$ cat config.mk
export PLATFORM = asap7
export DESIGN_NAME = fifo_wptr_wfull_prog_flat
export DESIGN_NICKNAME = d
export VERILOG_FILES = /design/src/rtl/fifo_pkg.sv /design/src/rtl/fifo_wptr_wfull_prog_if.sv /design/src/rtl/fifo_gray2bin.sv /design/src/rtl/fifo_wptr_wfull_prog.sv /design/src/flat_wrapper.sv
export SDC_FILE = /design/constraint.sdc
export NUM_CORES = 1
export LEC_CHECK = 0
export BUFFER_PORTS_ARGS = -buffer_cell BUFx2_ASAP7_75t_R
export CAP_MARGIN = 10
export CORE_MARGIN = 1
export CORE_UTILIZATION = 52
export CORNER = BC
export CTS_CLUSTER_SIZE = 20
export DETAILED_ROUTE_END_ITERATION = 8
export HOLD_SLACK_MARGIN = 5.0
export PLACE_DENSITY = 0.8
export SYNTH_ARGS = -nofsm -noshare
export SYNTH_HDL_FRONTEND = slang
export SYNTH_SLANG_ARGS = --single-unit
$ cat constraint.sdc
# times in ps, capacitances in fF
create_clock -name Wclk -period 304 [get_ports Wclk]
set_input_delay 45.6 -clock Wclk [delete_from_list [all_inputs] [get_ports Wclk]]
set_output_delay 45.6 -clock Wclk [all_outputs]
set_load 2 [all_outputs]
$ cat src/rtl/fifo_pkg.sv
// Shared FIFO pointer definitions: default geometry and Gray/binary conversion helpers.
package fifo_pkg;

    localparam int ADDRESS_DEF = 3;
    localparam int DEPTH       = 1 << ADDRESS_DEF;
    localparam int PTR_W       = ADDRESS_DEF + 1;

    function automatic logic [31:0] bin2gray(input logic [31:0] b);
        return b ^ (b >> 1);
    endfunction

    // Bits at or above w must be zero on entry; they pass through unchanged.
    function automatic logic [31:0] gray2bin(input logic [31:0] g, input int w);
        logic [31:0] b;
        b = g;
        for (int i = 30; i >= 0; i--) begin
            if (i < w - 1) b[i] = b[i+1] ^ g[i];
        end
        return b;
    endfunction

endpackage

$ cat src/rtl/fifo_wptr_wfull_prog_if.sv
// Write-side bundle of the async FIFO: producer request, synchronised read pointer, status outputs.
interface fifo_wptr_wfull_prog_if #(parameter int Address = 3);

    logic               Winc;
    logic [Address:0]   Wq2_rptr;
    logic [Address:0]   Wafull_thr;
    logic               Wovf_clr;
    logic [Address-1:0] Wadder;
    logic [Address:0]   Wptr;
    logic               Wfull;
    logic               Walmost_full;
    logic [Address:0]   Wlevel;
    logic               Wovf;

    modport master (
        output Winc, Wq2_rptr, Wafull_thr, Wovf_clr,
        input  Wadder, Wptr, Wfull, Walmost_full, Wlevel, Wovf
    );

    modport slave (
        input  Winc, Wq2_rptr, Wafull_thr, Wovf_clr,
        output Wadder, Wptr, Wfull, Walmost_full, Wlevel, Wovf
    );

endinterface

$ cat src/rtl/fifo_gray2bin.sv
// Combinational Gray-to-binary converter; each binary bit is the XOR of all Gray bits at or above it.
module fifo_gray2bin #(
    parameter int W = 4
) (
    input  logic [W-1:0] gray_i,
    output logic [W-1:0] bin_o
);

    for (genvar i = 0; i < W; i++) begin : g_pfx
        assign bin_o[i] = ^gray_i[W-1:i];
    end

endmodule

$ cat src/rtl/fifo_wptr_wfull_prog.sv
// Write-domain pointer/status block: binary+Gray write pointer, full, level, almost-full, overflow.
// FIFO_WOVF_STICKY_EN: when defined, Wovf is sticky until Wovf_clr; otherwise a per-cycle pulse.
module fifo_wptr_wfull_prog
    import fifo_pkg::*;
#(
    parameter int Address = ADDRESS_DEF
) (
    input logic                   Wclk,
    input logic                   Wrst,
    fifo_wptr_wfull_prog_if.slave wif
);

    localparam int PW = Address + 1;

    logic [PW-1:0] wbin_q, wbin_d;
    logic [PW-1:0] wgray_q, wgray_d;
    logic [PW-1:0] level_q, level_d;
    logic [PW-1:0] rbin;
    logic          wfull_q, wfull_d;
    logic          wafull_q, wafull_d;
    logic          wovf_q, wovf_d;
    logic          wr_en, ovf_ev;

    fifo_gray2bin #(.W(PW)) u_rptr_g2b (
        .gray_i (wif.Wq2_rptr),
        .bin_o  (rbin)
    );

    // Status is computed from next-state pointers so full asserts on the filling edge.
    always_comb begin
        wr_en    = wif.Winc & ~wfull_q;
        ovf_ev   = wif.Winc & wfull_q;
        wbin_d   = wbin_q + PW'(wr_en);
        wgray_d  = PW'(bin2gray(32'(wbin_d)));
        level_d  = wbin_d - rbin;
        wfull_d  = (wgray_d == {~wif.Wq2_rptr[Address:Address-1], wif.Wq2_rptr[Address-2:0]});
        wafull_d = (level_d >= wif.Wafull_thr);
`ifdef FIFO_WOVF_STICKY_EN
        wovf_d   = ovf_ev | (wovf_q & ~wif.Wovf_clr);
`else
        wovf_d   = ovf_ev;
`endif
    end

`ifndef FIFO_WOVF_STICKY_EN
    logic unused_ovf_clr;
    assign unused_ovf_clr = wif.Wovf_clr;
`endif

    always_ff @(posedge Wclk or negedge Wrst) begin
        if (!Wrst) begin
            wbin_q   <= '0;
            wgray_q  <= '0;
            level_q  <= '0;
            wfull_q  <= 1'b0;
            wafull_q <= 1'b0;
            wovf_q   <= 1'b0;
        end else begin
            wbin_q   <= wbin_d;
            wgray_q  <= wgray_d;
            level_q  <= level_d;
            wfull_q  <= wfull_d;
            wafull_q <= wafull_d;
            wovf_q   <= wovf_d;
        end
    end

    assign wif.Wadder       = wbin_q[Address-1:0];
    assign wif.Wptr         = wgray_q;
    assign wif.Wfull        = wfull_q;
    assign wif.Walmost_full = wafull_q;
    assign wif.Wlevel       = level_q;
    assign wif.Wovf         = wovf_q;

endmodule
$ cat src/flat_wrapper.sv
// flat-port wrapper written by rule: the top's interface ports become plain ports
module fifo_wptr_wfull_prog_flat import fifo_pkg::*;
#(
    parameter int Address = ADDRESS_DEF
)
  (Wclk, Wrst, wif_Winc, wif_Wq2_rptr, wif_Wafull_thr, wif_Wovf_clr, wif_Wadder, wif_Wptr, wif_Wfull, wif_Walmost_full, wif_Wlevel, wif_Wovf);
  fifo_wptr_wfull_prog_if #(.Address(Address)) wif_i ();
  input logic Wclk;
  input logic Wrst;
  input wire logic [$bits(wif_i.Winc)-1:0] wif_Winc;
  input wire logic [$bits(wif_i.Wq2_rptr)-1:0] wif_Wq2_rptr;
  input wire logic [$bits(wif_i.Wafull_thr)-1:0] wif_Wafull_thr;
  input wire logic [$bits(wif_i.Wovf_clr)-1:0] wif_Wovf_clr;
  output wire logic [$bits(wif_i.Wadder)-1:0] wif_Wadder;
  output wire logic [$bits(wif_i.Wptr)-1:0] wif_Wptr;
  output wire logic [$bits(wif_i.Wfull)-1:0] wif_Wfull;
  output wire logic [$bits(wif_i.Walmost_full)-1:0] wif_Walmost_full;
  output wire logic [$bits(wif_i.Wlevel)-1:0] wif_Wlevel;
  output wire logic [$bits(wif_i.Wovf)-1:0] wif_Wovf;
  assign wif_i.Winc = wif_Winc;
  assign wif_i.Wq2_rptr = wif_Wq2_rptr;
  assign wif_i.Wafull_thr = wif_Wafull_thr;
  assign wif_i.Wovf_clr = wif_Wovf_clr;
  assign wif_Wadder = wif_i.Wadder;
  assign wif_Wptr = wif_i.Wptr;
  assign wif_Wfull = wif_i.Wfull;
  assign wif_Walmost_full = wif_i.Walmost_full;
  assign wif_Wlevel = wif_i.Wlevel;
  assign wif_Wovf = wif_i.Wovf;
  fifo_wptr_wfull_prog #(.Address(Address)) u_core (.Wclk(Wclk), .Wrst(Wrst), .wif(wif_i));
endmodule
# Yosys cells after proc, flatten, opt, wreduce, memory -nomap -nowiden
# Index checks and enable logic that the tools add are counted.
[classes] n_addsub=2 mul=0 n_div=0 magnitude_cmp=1 n_eq_ne=1 shift=0 n_mux=0 n_bitwise=5 reduce_logical=3
[ops] op="4-bit by 1-bit adder with 4-bit output" count=1
[ops] op="4-bit equality test" count=1
[ops] op="4-bit >= comparator" count=1
[ops] op="4-bit XOR reduction" count=1
[ops] op="4-bit subtractor" count=1
[ops] op="4-bit by 3-bit bitwise XOR with 4-bit output" count=1
[ops] op="3-bit XOR reduction" count=1
[ops] op="1-bit bitwise AND" count=2
[ops] op="2-bit inverter" count=1
[ops] op="2-bit XOR reduction" count=1
[ops] op="1-bit inverter" count=1
[word_totals] regBits=15 latchBits=0 ram_bits=0 romBits=0 in_bits=12 out_inout_bits=14 wordCells=18 memories=0

# Depth between registers and ports, before layout
# Gate-level depths: netlist of the first run.
[depth] ltp_word=5 mapped_depth=12 depth_no_buf=12

# Hierarchy
# From an unflattened synthesis of the first run, not the netlist that was laid out.
[hier_totals] hier_cells=79 hier_area_um2=11.795
[by_module_without_submodules] module="fifo_wptr_wfull_prog" instances=1 cells_each=74 area_per_inst_um2=11.052 seq_area_each_um2=5.307
[by_module_without_submodules] module="fifo_gray2bin" instances=1 cells_each=5 area_per_inst_um2=0.744 seq_area_each_um2=0.000

# Worst setup path before layout of the first run
# Ideal clock, no wire load.
[synth_timing] path_type="input -> register" start="in wif_Wq2_rptr[3]" end="reg u_core.wafull_q, in the netlist u_core.wif.Walmost_full" setup_time_ps=5.2 t_arrival_ps=277.4 t_required_ps=298.8 slack_ps=21.4 cell_stages=11 n_path_buf=0 path_cell_list="XOR2x2 XNOR2x1 NOR2x1 FAx1 INVx1 FAx1 XOR2x2 XNOR2x2 XNOR2x1 AO222x2 OA21x2"
[synth_between] elab_chain_cells=3 elab_cells_between_ends=5 cone_classes="add/sub: 1; order compare: 1; reduce/logical: 3"
[synth_lines] item="from (decl)" line="flat_wrapper.sv:11" text="input wire logic [$bits(wif_i.Wq2_rptr)-1:0] wif_Wq2_rptr;"
[synth_lines] item="4-bit XOR reduction (tied with other cells)" line="fifo_gray2bin.sv:10" text="assign bin_o[i] = ^gray_i[W-1:i];"
[synth_lines] item="4-bit subtractor (*)" line="fifo_wptr_wfull_prog.sv:35" text="level_d = wbin_d - rbin;"
[synth_lines] item="net u_core.level_d[3]" line="fifo_wptr_wfull_prog.sv:17" text="logic [PW-1:0] level_q, level_d;"
[synth_lines] item="4-bit >= comparator (*)" line="fifo_wptr_wfull_prog.sv:37" text="wafull_d = (level_d >= wif.Wafull_thr);"
[synth_lines] item="net u_core.wafull_d" line="fifo_wptr_wfull_prog.sv:20" text="logic wafull_q, wafull_d;"
[synth_lines] item="to (signal assigned)" line="fifo_wptr_wfull_prog.sv:63" text="wafull_q <= wafull_d;"
[synth_lines] item="to (decl)" line="fifo_wptr_wfull_prog.sv:20"
# The timed path passes the listed nets; every way through them passes the cells marked *.

# Worst setup path in the final report of the first run
[layout_timing] start="reg u_core.wfull_q, in the netlist u_core.wif.Wfull" end="reg u_core.wafull_q, in the netlist u_core.wif.Walmost_full"
[layout_between] elab_chain_cells=5
[layout_lines] item="from (decl)" line="fifo_wptr_wfull_prog.sv:19" text="logic wfull_q, wfull_d;"
[layout_lines] item="from (signal assigned)" line="fifo_wptr_wfull_prog.sv:62" text="wfull_q <= wfull_d;"
[layout_lines] item="1-bit inverter" line="fifo_wptr_wfull_prog.sv:31" text="wr_en = wif.Winc & ~wfull_q;"
[layout_lines] item="1-bit bitwise AND" line="fifo_wptr_wfull_prog.sv:31"
[layout_lines] item="4-bit by 1-bit adder with 4-bit output" line="fifo_wptr_wfull_prog.sv:33" text="wbin_d = wbin_q + PW'(wr_en);"
[layout_lines] item="net u_core.wbin_d[0]" line="fifo_wptr_wfull_prog.sv:15" text="logic [PW-1:0] wbin_q, wbin_d;"
[layout_lines] item="4-bit subtractor" line="fifo_wptr_wfull_prog.sv:35"
[layout_lines] item="net u_core.level_d[3]" line="fifo_wptr_wfull_prog.sv:17"
[layout_lines] item="4-bit >= comparator" line="fifo_wptr_wfull_prog.sv:37"
[layout_lines] item="net u_core.wafull_d" line="fifo_wptr_wfull_prog.sv:20"
# The timed path passes the listed nets, and every way through them passes these cells.

==> reports/results.ini, run 1 <==
[sta]
fin_worst_skew_ps = 1.906
hold_viol = 0
maxSlewHeadroom_pct = 84.89
finalMaxSlewViolations = 0
worst_slew_pin_slew_ps = 48.36
fin_crit_ps = 294.9
fmax_mhz = 3391
fin_setup_tns_ps = 0
period_share_pct = 97.01
finalSetupViolCount = 0
rsz0062_at_grt = false

[global_route]
grt_pass1_vias = 788
gr-usage-all-layers_pct = 5.544
grt_max_degree = 15
grt_pass1_wl_um = 303
grt_overflow_total = 0

[cts]
cts-buffers-inserted = 3
clockBufferDepth = 2
clk_pin_slew_worst_paths_ps = 18
cts_resized = 0
htree_levels = 1
cts_root_buf = BUFx2
cts_tree = done
ctsHoldBuffers = 0
clock_sinks = 14
clk_latency_ps = 31
postCtsSetupBuffers = 0

[placement]
port_buffers = 24
hpwlAfterDp_um = 166.4
place_congestion = 0.4749
placed_area_um2 = 15.70

[floorplan]
core_area_um2 = 21.81
ios = 26
die_h_um = 6.829
rows = 17
dieArea_um2 = 46.64
start_util_pct = 55.62
die-width_um = 6.829

[synthesis]
syn-instance-count = 76
synth_comb_area_leader = XOR/XNOR gates
synth_compound_area_share_pct = 5.168
synthXorXnorAreaFrac_pct = 27.04
synth_top_area_share_pct = 43.75
syn_avg_cell_area_um2 = 0.1596
yosys.area_share.adder_pct = 4.447
yosys.area.top_type = DFFASRHQNx1
netlist_area_um2 = 12.13
ys_top_cells_by_area = DFFASRHQNx1 (44%), XNOR2x2 (13%), XOR2x2 (6.6%)
yosysSeqAreaShare_pct = 43.75
synth.distinct_cells = 20
yosys_warnings = 1
ys_ff_latch = 14
yosys.area_share.simple_pct = 11.06

[route]
wl_m4_um = 23
ant_nets = 0
vias = 733
vias_per_cell = 4.791
first_pass_iters = 2
wl_m3_um = 103
wl_per_cell_um = 1.222
m2_length_um = 49
finalWirelength_um = 187
drt_iter0_markers = 22
drc = 0

[power]
p_per_area_nw_per_um2 = 34260
power_leakage_uw = 0.008381
peakVddDrop_mv = 10.14

[final_layout]
final_common_cell = BUFx2
area_delta_synth_final_pct = 31.25
diodes = 0
fillCellCount = 116
layout_common_cells = BUFx2 (27), INVx1 (18), DFFASRHQNx1 (14), TIEHIx1 (14), XNOR2x2 (10)
fin_area_um2 = 15.92
nets = 135
layout-drive-gt1-share_pct = 51.26

[critical_path]
critPathSlowestCell = DFFASRHQNx1
end_kind = flip-flop
ff2ff_path_depth = 11
start_kind = flip-flop
worstReg2RegStart = u_core.wif.Wfull$_DFF_PN0_
cpPeakStageDelay_ps = 55
worstPathCellList = NAND2x2 > XNOR2x2 > NOR2x1 > FAx1 > INVx1 > FAx1 > XOR2x2 > XNOR2x2 > XNOR2x1 > AO222x2 > OA21x2
critPathTopFamily = XOR/XNOR gates
regToRegEndpoint = u_core.wif.Walmost_full$_DFF_PN0_
path_buf_inv = 1
worstSetupPathType = flip-flop to flip-flop
crit_start = u_core.wif.Wfull$_DFF_PN0_
cp_max_fo = 6
cp.arrival_ps = 323
r2r_setup_slack_ps = 9
cp_data_required_time_ps = 332

[status]
status = complete, no violations

[worst_hold_path]
hold_path.class = input pin to async pin

[job]
maxCapViolCount = 0

==> power breakdown <==
part	total, µW	switching (µW)	internal, µW
clock	34.6	21.2	13.4
combinational	359	158	201
sequential	152	25.2	127
total	546	204	341
==> through the flow <==
step	utilization, %	setup WS, ps	std cells	hold WS, ps	total power [µW]
floorplan	-	21.40	89	28.70	447.9
global placement	71.99	6.264	150	49.96	508.6
detailed placement	71.99	2.945	150	49.91	515.3
CTS	72.99	9.519	153	17.53	548.4
global route	72.99	1.769	153	16.48	563.3
finish	72.99	9.078	153	16.29	545.5
==> kinds of logic (layout without fill, tap and decap cells) <==
kind of cell	Yosys count	in the layout
other	1	14
AO/OA/AOI/OAI	5	5
flip-flops	14	14
adder cells (fa/ha/maj)	3	3
AND/OR/NAND/NOR	12	12
XOR/XNOR	20	20
buffers and inverters	21	51
==> Yosys cell counts <==
cell,number
AO222x2,1
NAND2x2,1
DFFASRHQNx1,14
XNOR2x2,10
OR2x2,2
AND2x2,2
INVx4,1
INVx2,2
XOR2x1,1
FAx1,2
XOR2x2,5
AND4x2,1
MAJx2,1
INVx1,18
OA21x2,3
AND5x2,1
NOR2x1,5
OA22x2,1
TIEHIx1,1
XNOR2x1,4
==> layout make-up <==
| cell class | instances | area, µm² | area share, % |
|---|---|---|---|
| Timing Repair Buffer | 27 | 2.012 | 12.64 |
| Sequential cell | 14 | 5.307 | 33.33 |
| Tap cell | 34 | 0.9914 | 6.227 |
| Inverter | 21 | 0.9914 | 6.227 |
| Tie cell | 14 | 0.6124 | 3.846 |
| Clock buffer | 3 | 0.2187 | 1.374 |
| Multi-Input combinational cell | 40 | 5.788 | 36.36 |
==> worst register-to-register path: stages, from the launching register on <==
cell         delay (ps)
DFFASRHQNx1          55
NAND2x2              21
XNOR2x2              29
NOR2x1               13
FAx1                 17
INVx1                15
FAx1                 21
XOR2x2               28
XNOR2x2              26
XNOR2x1              20
AO222x2              30
OA21x2               17
==> routing by layer <==
layer	global-route usage [%]	part of all wire, %	up-vias
M7	0	0	-
M6	0	0	0
M5	3.220	6.4	0
M4	2.765	12	17
M3	11.99	55	46
M2	9.261	26	389
M1	-	-	281
==> state kept, by name (all words and copies together) (netlist names) <==
name                     cells
u_core.wif.Wfull             1
u_core.wif.Walmost_full      1
u_core.wif.Wovf              1
u_core.wif.Wptr              3
u_core.wif.Wlevel            4
u_core.wbin_q                4
==> how the worst max path moves through the flow <==
stage,end,slack [ps],depth (start not counted)
2_1_floorplan,u_core.wif.Walmost_full$_DFF_PN0_,21,11
3_3_place_gp,u_core.wif.Walmost_full$_DFF_PN0_,6,12
3_5_place_dp,u_core.wif.Walmost_full$_DFF_PN0_,3,12
4_1_cts,u_core.wif.Walmost_full$_DFF_PN0_,10,11
5_1_grt,u_core.wif.Walmost_full$_DFF_PN0_,2,11
6_report,u_core.wif.Walmost_full$_DFF_PN0_,9,11
Note: power is estimated with default switching activity, not from simulation.
==> run 2: changes to the inputs <==
- CORE_UTILIZATION: 52 -> 54
- CTS_BUF_LIST: not set -> BUFx4_ASAP7_75t_R BUFx8_ASAP7_75t_R
- PLACE_DENSITY: 0.8 -> 0.82
==> reports/results.ini, run 2 (synthesis results as in run 1) <==
[critical_path]
start_kind = flip-flop  ; unchanged
critPathTopFamily = XOR/XNOR gates  ; unchanged
end_kind = flip-flop  ; unchanged
worstSetupPathType = flip-flop to flip-flop  ; unchanged
cp.arrival_ps = 327  ; was 323 ps
cp_data_required_time_ps = 338  ; was 332 ps
cpPeakStageDelay_ps = 53  ; was 55 ps
worstReg2RegStart = u_core.wif.Wfull$_DFF_PN0_  ; unchanged
crit_start = u_core.wif.Wfull$_DFF_PN0_  ; unchanged
cp_max_fo = 6  ; unchanged
worstPathCellList = NAND2x2 > XNOR2x2 > NOR2x1 > FAx1 > INVx1 > FAx1 > XOR2x2 > XNOR2x2 > XNOR2x1 > AO222x2 > OA21x2  ; unchanged
critPathSlowestCell = DFFASRHQNx1  ; unchanged
path_buf_inv = 1  ; unchanged

[final_layout]
area_delta_synth_final_pct = 33.41  ; was 31.25%
nets = 135  ; unchanged
layout-drive-gt1-share_pct = 51.67  ; was 51.26%
diodes = 0  ; unchanged
layout_common_cells = BUFx2 (24), INVx1 (18), DFFASRHQNx1 (14), TIEHIx1 (14), XNOR2x2 (10)  ; was BUFx2 (27), INVx1 (18), DFFASRHQNx1 (14), TIEHIx1 (14), XNOR2x2 (10)
final_core_util_pct = 75.05  ; was 72.99%
instances_no_fill = 154  ; was 153
final_common_cell = BUFx2  ; unchanged
fin_area_um2 = 16.18  ; was 15.92 µm²

[route]
first_pass_iters = 2  ; unchanged
ant_nets = 0  ; unchanged
vias_per_cell = 4.851  ; was 4.791
finalWirelength_um = 175  ; was 187 µm
wl_per_cell_um = 1.136  ; was 1.222 µm
drt_iter0_markers = 4  ; was 22
drc = 0  ; unchanged
wl_m4_um = 17  ; was 23 µm
wl_m3_um = 93  ; was 103 µm
m2_length_um = 50  ; was 49 µm
vias = 747  ; was 733

[sta]
worst_slew_pin_slew_ps = 48.25  ; was 48.36 ps
maxSlewHeadroom_pct = 84.92  ; was 84.89%
fmax_mhz = 3413  ; was 3391 MHz
fin_crit_ps = 293.0  ; was 294.9 ps
finalMaxSlewViolations = 0  ; unchanged
hold_viol = 0  ; unchanged
fin_setup_tns_ps = 0  ; unchanged
finalSetupViolCount = 0  ; unchanged
fin_worst_skew_ps = 1.365  ; was 1.906 ps
whs_ps = 10.70  ; was 16.29 ps
period_share_pct = 96.38  ; was 97.01%
rsz0062_at_grt = false  ; unchanged

[global_route]
use_m4_pct = 2.915  ; was 2.765%
grt_max_degree = 15  ; unchanged
grt_use_m2_pct = 9.848  ; was 9.261%
grt_overflow_total = 0  ; unchanged
grt_pass1_wl_um = 304  ; was 303 µm
gr-usage-all-layers_pct = 5.591  ; was 5.544%
busiest_layer = M3  ; unchanged
m3_usage_pct = 11.65  ; was 11.99%
grt_pass1_vias = 757  ; was 788

[worst_hold_path]
hold_path.class = input pin to async pin  ; unchanged

[power]
peakVddDrop_mv = 9.962  ; was 10.14 mV
p_per_area_nw_per_um2 = 35310  ; was 34,260 nW/µm²
power_leakage_uw = 0.008631  ; was 0.008381 µW

[floorplan]
die_h_um = 6.739  ; was 6.829 µm
core_area_um2 = 21.56  ; was 21.81 µm²
dieArea_um2 = 45.41  ; was 46.64 µm²
die-width_um = 6.739  ; was 6.829 µm
rows = 17  ; unchanged
start_util_pct = 56.26  ; was 55.62%
ios = 26  ; unchanged

[cts]
htree_levels = 1  ; unchanged
clk_latency_ps = 37  ; was 31 ps
cts_root_buf = BUFx4  ; was BUFx2
clk_pin_slew_worst_paths_ps = 14  ; was 18 ps
cts_resized = 0  ; unchanged
cts-buffers-inserted = 3  ; unchanged
clockBufferDepth = 2  ; unchanged
cts_tree = done  ; unchanged
clock_sinks = 14  ; unchanged
ctsHoldBuffers = 0  ; unchanged
postCtsSetupBuffers = 0  ; unchanged

[job]
maxCapViolCount = 0  ; unchanged

[placement]
placed_area_um2 = 15.70  ; unchanged
hpwlAfterDp_um = 159.9  ; was 166.4 µm
place_congestion = 0.4914  ; was 0.4749
dp_cells = 150  ; unchanged
port_buffers = 24  ; unchanged

[status]
status = complete, no violations  ; unchanged

==> run 2: per-stage QoR <==
stage,power (µW),worst slack (ps)
after floorplan,447.9,21.40
after global placement,508.0,4.147
after detailed placement,515.1,1.456
after CTS,575.2,10.52
after global routing,591.1,4.636
final,571.4,10.99
==> run 2: where the power goes <==
part / internal (µW) / leakage [µW] / switching, µW
sequential: 127 / 0.00164 / 25.6
clock: 38.3 / 0.000381 / 22.7
combinational: 201 / 0.00661 / 157
total: 367 / 0.00863 / 205
==> run 2: final timing paths <==
check	end	slack, ps	cells past startpoint
worst max-delay path	u_core.wif.Walmost_full$_DFF_PN0_	11	11
worst min register to register	u_core.wif.Wovf$_DFF_PN0_	59	2
max in group asynchronous	u_core.wif.Wovf$_DFF_PN0_	283	1
min in group Wclk	u_core.wif.Wovf$_DFF_PN0_	26	2
worst min-delay path	u_core.wbin_q[3]$_DFF_PN0_	11	1
worst max register to register	u_core.wif.Walmost_full$_DFF_PN0_	11	11
==> run 2: final cells by class <==
| type | instances | area [µm²] |
|---|---|---|
| clock buffer | 4 | 0.4811 |
| fill | 109 | 5.380 |
| inverter | 21 | 0.9914 |
| multi-input combinational | 40 | 5.788 |
| sequential | 14 | 5.307 |
| tap | 34 | 0.9914 |
| tie | 14 | 0.6124 |
| timing repair buffer | 27 | 2.012 |
==> run 2: per-layer routing <==
metal | vias up | share of wire, %
M7 | - | 0
M6 | 0 | 0
M5 | 0 | 8.0
M4 | 19 | 9.7
M3 | 42 | 53
M2 | 404 | 29
M1 | 282 | -
==> run 3: changes to the inputs <==
==> constraint.sdc (replaced) <==
# times in ps, capacitances in fF
create_clock -name Wclk -period 304 [get_ports Wclk]
set_input_delay 60.8 -clock Wclk [delete_from_list [all_inputs] [get_ports Wclk]]
set_output_delay 60.8 -clock Wclk [all_outputs]
set_load 2 [all_outputs]
==> reports/results.ini, run 3 (synthesis results as in run 1) <==
[status]
status = complete, no violations  ; unchanged

[final_layout]
multi_input_area_um2 = 5.788  ; unchanged
fin_area_um2 = 16.62  ; was 16.18 µm²
area_delta_synth_final_pct = 37.01  ; was 33.41%
fillCellCount = 117  ; was 109
layout_common_cells = BUFx2 (24), INVx1 (18), DFFASRHQNx1 (14), TIEHIx1 (14)  ; was BUFx2 (24), INVx1 (18), DFFASRHQNx1 (14), TIEHIx1 (14), XNOR2x2 (10)
nets = 142  ; was 135
seq_area_um2 = 5.307  ; unchanged
final_common_cell = BUFx2  ; unchanged
layout-drive-gt1-share_pct = 53.97  ; was 51.67%
diodes = 0  ; unchanged

[critical_path]
ff2ff_path_depth = 12  ; was 11
cp_data_required_time_ps = 338  ; about the same
worstSetupPathType = flip-flop to flip-flop  ; unchanged
crit_start = u_core.wbin_q[0]$_DFF_PN0_  ; was u_core.wif.Wfull$_DFF_PN0_
worstReg2RegStart = u_core.wbin_q[0]$_DFF_PN0_  ; was u_core.wif.Wfull$_DFF_PN0_
cp_max_fo = 5  ; was 6
start_kind = flip-flop  ; unchanged
regToRegEndpoint = u_core.wif.Walmost_full$_DFF_PN0_  ; unchanged
end_kind = flip-flop  ; unchanged
cp.arrival_ps = 321  ; was 327 ps
r2r_setup_slack_ps = 16  ; was 11 ps
critPathCapture = u_core.wif.Walmost_full$_DFF_PN0_  ; unchanged

[floorplan]
die_h_um = 6.739  ; unchanged
rows = 17  ; unchanged
dieArea_um2 = 45.41  ; unchanged
start_util_pct = 56.26  ; unchanged
core_area_um2 = 21.56  ; unchanged
ios = 26  ; unchanged
die-width_um = 6.739  ; unchanged

[sta]
period_share_pct = 94.71  ; was 96.38%
hold_viol = 0  ; unchanged
fin_crit_ps = 287.9  ; was 293.0 ps
fin_setup_tns_ps = 0  ; unchanged
rsz0062_at_grt = false  ; unchanged
finalSetupViolCount = 0  ; unchanged
worst_slew_pin_slew_ps = 48.91  ; was 48.25 ps
finalMaxSlewViolations = 0  ; unchanged
fin_worst_skew_ps = 1.378  ; was 1.365 ps
whs_ps = 26.88  ; was 10.70 ps
fmax_mhz = 3473  ; was 3413 MHz
maxSlewHeadroom_pct = 84.72  ; was 84.92%

[power]
peakVddDrop_mv = 11.27  ; was 9.962 mV
power_leakage_uw = 0.008938  ; was 0.008631 µW
finalPower_uw = 567.5  ; was 571.4 µW
p_per_area_nw_per_um2 = 34150  ; was 35,310 nW/µm²

[cts]
cts_root_buf = BUFx4  ; unchanged
postCtsSetupBuffers = 0  ; unchanged
htree_levels = 1  ; unchanged
cts_resized = 0  ; unchanged
clockBufferDepth = 2  ; unchanged
clk_pin_slew_worst_paths_ps = 13  ; was 14 ps
cts_tree = done  ; unchanged
ctsHoldBuffers = 0  ; unchanged
cts-buffers-inserted = 3  ; unchanged
clk_latency_ps = 36  ; was 37 ps
clock_sinks = 14  ; unchanged

[global_route]
grt_overflow_total = 0  ; unchanged
grt_pass1_vias = 777  ; was 757
gr-usage-all-layers_pct = 5.877  ; was 5.591%
grt_max_degree = 15  ; unchanged
grt_pass1_wl_um = 312  ; was 304 µm

[placement]
placed_area_um2 = 16.32  ; was 15.70 µm²
port_buffers = 24  ; unchanged
hpwlAfterDp_um = 173.2  ; was 159.9 µm
place_congestion = 0.4891  ; was 0.4914

[route]
first_pass_iters = 2  ; unchanged
drt_iter0_markers = 9  ; was 4
drc = 0  ; unchanged
vias = 756  ; was 747
vias_per_cell = 4.725  ; was 4.851
ant_nets = 0  ; unchanged
wl_per_cell_um = 1.163  ; was 1.136 µm
finalWirelength_um = 186  ; was 175 µm

[job]
maxCapViolCount = 0  ; unchanged

[worst_hold_path]
hold_path.class = input pin to async pin  ; unchanged

run 3: changes by cell type in the layout (fill, tap and decap cells not counted), sizes merged:
cell	previous run	this run
BUF	31	37
run 3: worst min-delay path by stage:
stage,start,endpoint,depth (start not counted)
after global placement,u_core.wif.Wfull$_DFF_PN0_,u_core.wif.Wovf$_DFF_PN0_,2
final,Wrst,u_core.wbin_q[3]$_DFF_PN0_,1
after global routing,Wrst,u_core.wbin_q[3]$_DFF_PN0_,1
after detailed placement,u_core.wbin_q[2]$_DFF_PN0_,u_core.wbin_q[2]$_DFF_PN0_,2
after CTS,Wrst,u_core.wif.Wptr[2]$_DFF_PN0_,1
after floorplan,Wrst,u_core.wbin_q[0]$_DFF_PN0_,0
run 3: worst max-delay path, stage by stage (launching register included):
cell         delay, ps
DFFASRHQNx1         59
OR2x2               23
NOR2x1               8
NOR2x1              11
INVx1               10
FAx1                17
INVx1               14
FAx1                20
XOR2x2              28
XNOR2x2             26
XNOR2x1             19
AO222x2             30
OA21x2              17
run 3: final cells by class:
cell class / instances / share of cell area [%]
Inverter: 21 / 5.965
Tie cell: 14 / 3.684
Timing Repair Buffer: 34 / 15.79
Tap cell: 34 / 5.965
Clock buffer: 3 / 1.842
Multi-Input combinational cell: 40 / 34.82
Sequential cell: 14 / 31.93
run 3: metal layers:
metal	vias to the layer above	routed length [µm]	track usage, %
M6	0	0	0
M3	38	97	12.75
M5	0	18	4.378
M1	295	-	-
M7	-	0	0
M2	404	54	8.847
M4	19	15	2.915
run 3: per-stage QoR:
| step | worst slack, ps | std cells | util [%] |
|---|---|---|---|
| after global routing | 8.909 | 160 | 77.08 |
| after CTS | 15.59 | 160 | 77.08 |
| final | 16.10 | 160 | 77.08 |
| after detailed placement | -12.28 | 157 | 75.66 |
| after global placement | -7.299 | 157 | 75.66 |
| after floorplan | 6.204 | 89 | - |
run 3: where the power goes:
| part | switching (µW) | internal, µW | leakage [µW] |
|---|---|---|---|
| combinational | 160 | 210 | 0.00707 |
| sequential | 25.7 | 128 | 0.00164 |
| clock | 20.8 | 23.7 | 0.000228 |
| total | 206 | 362 | 0.00894 |
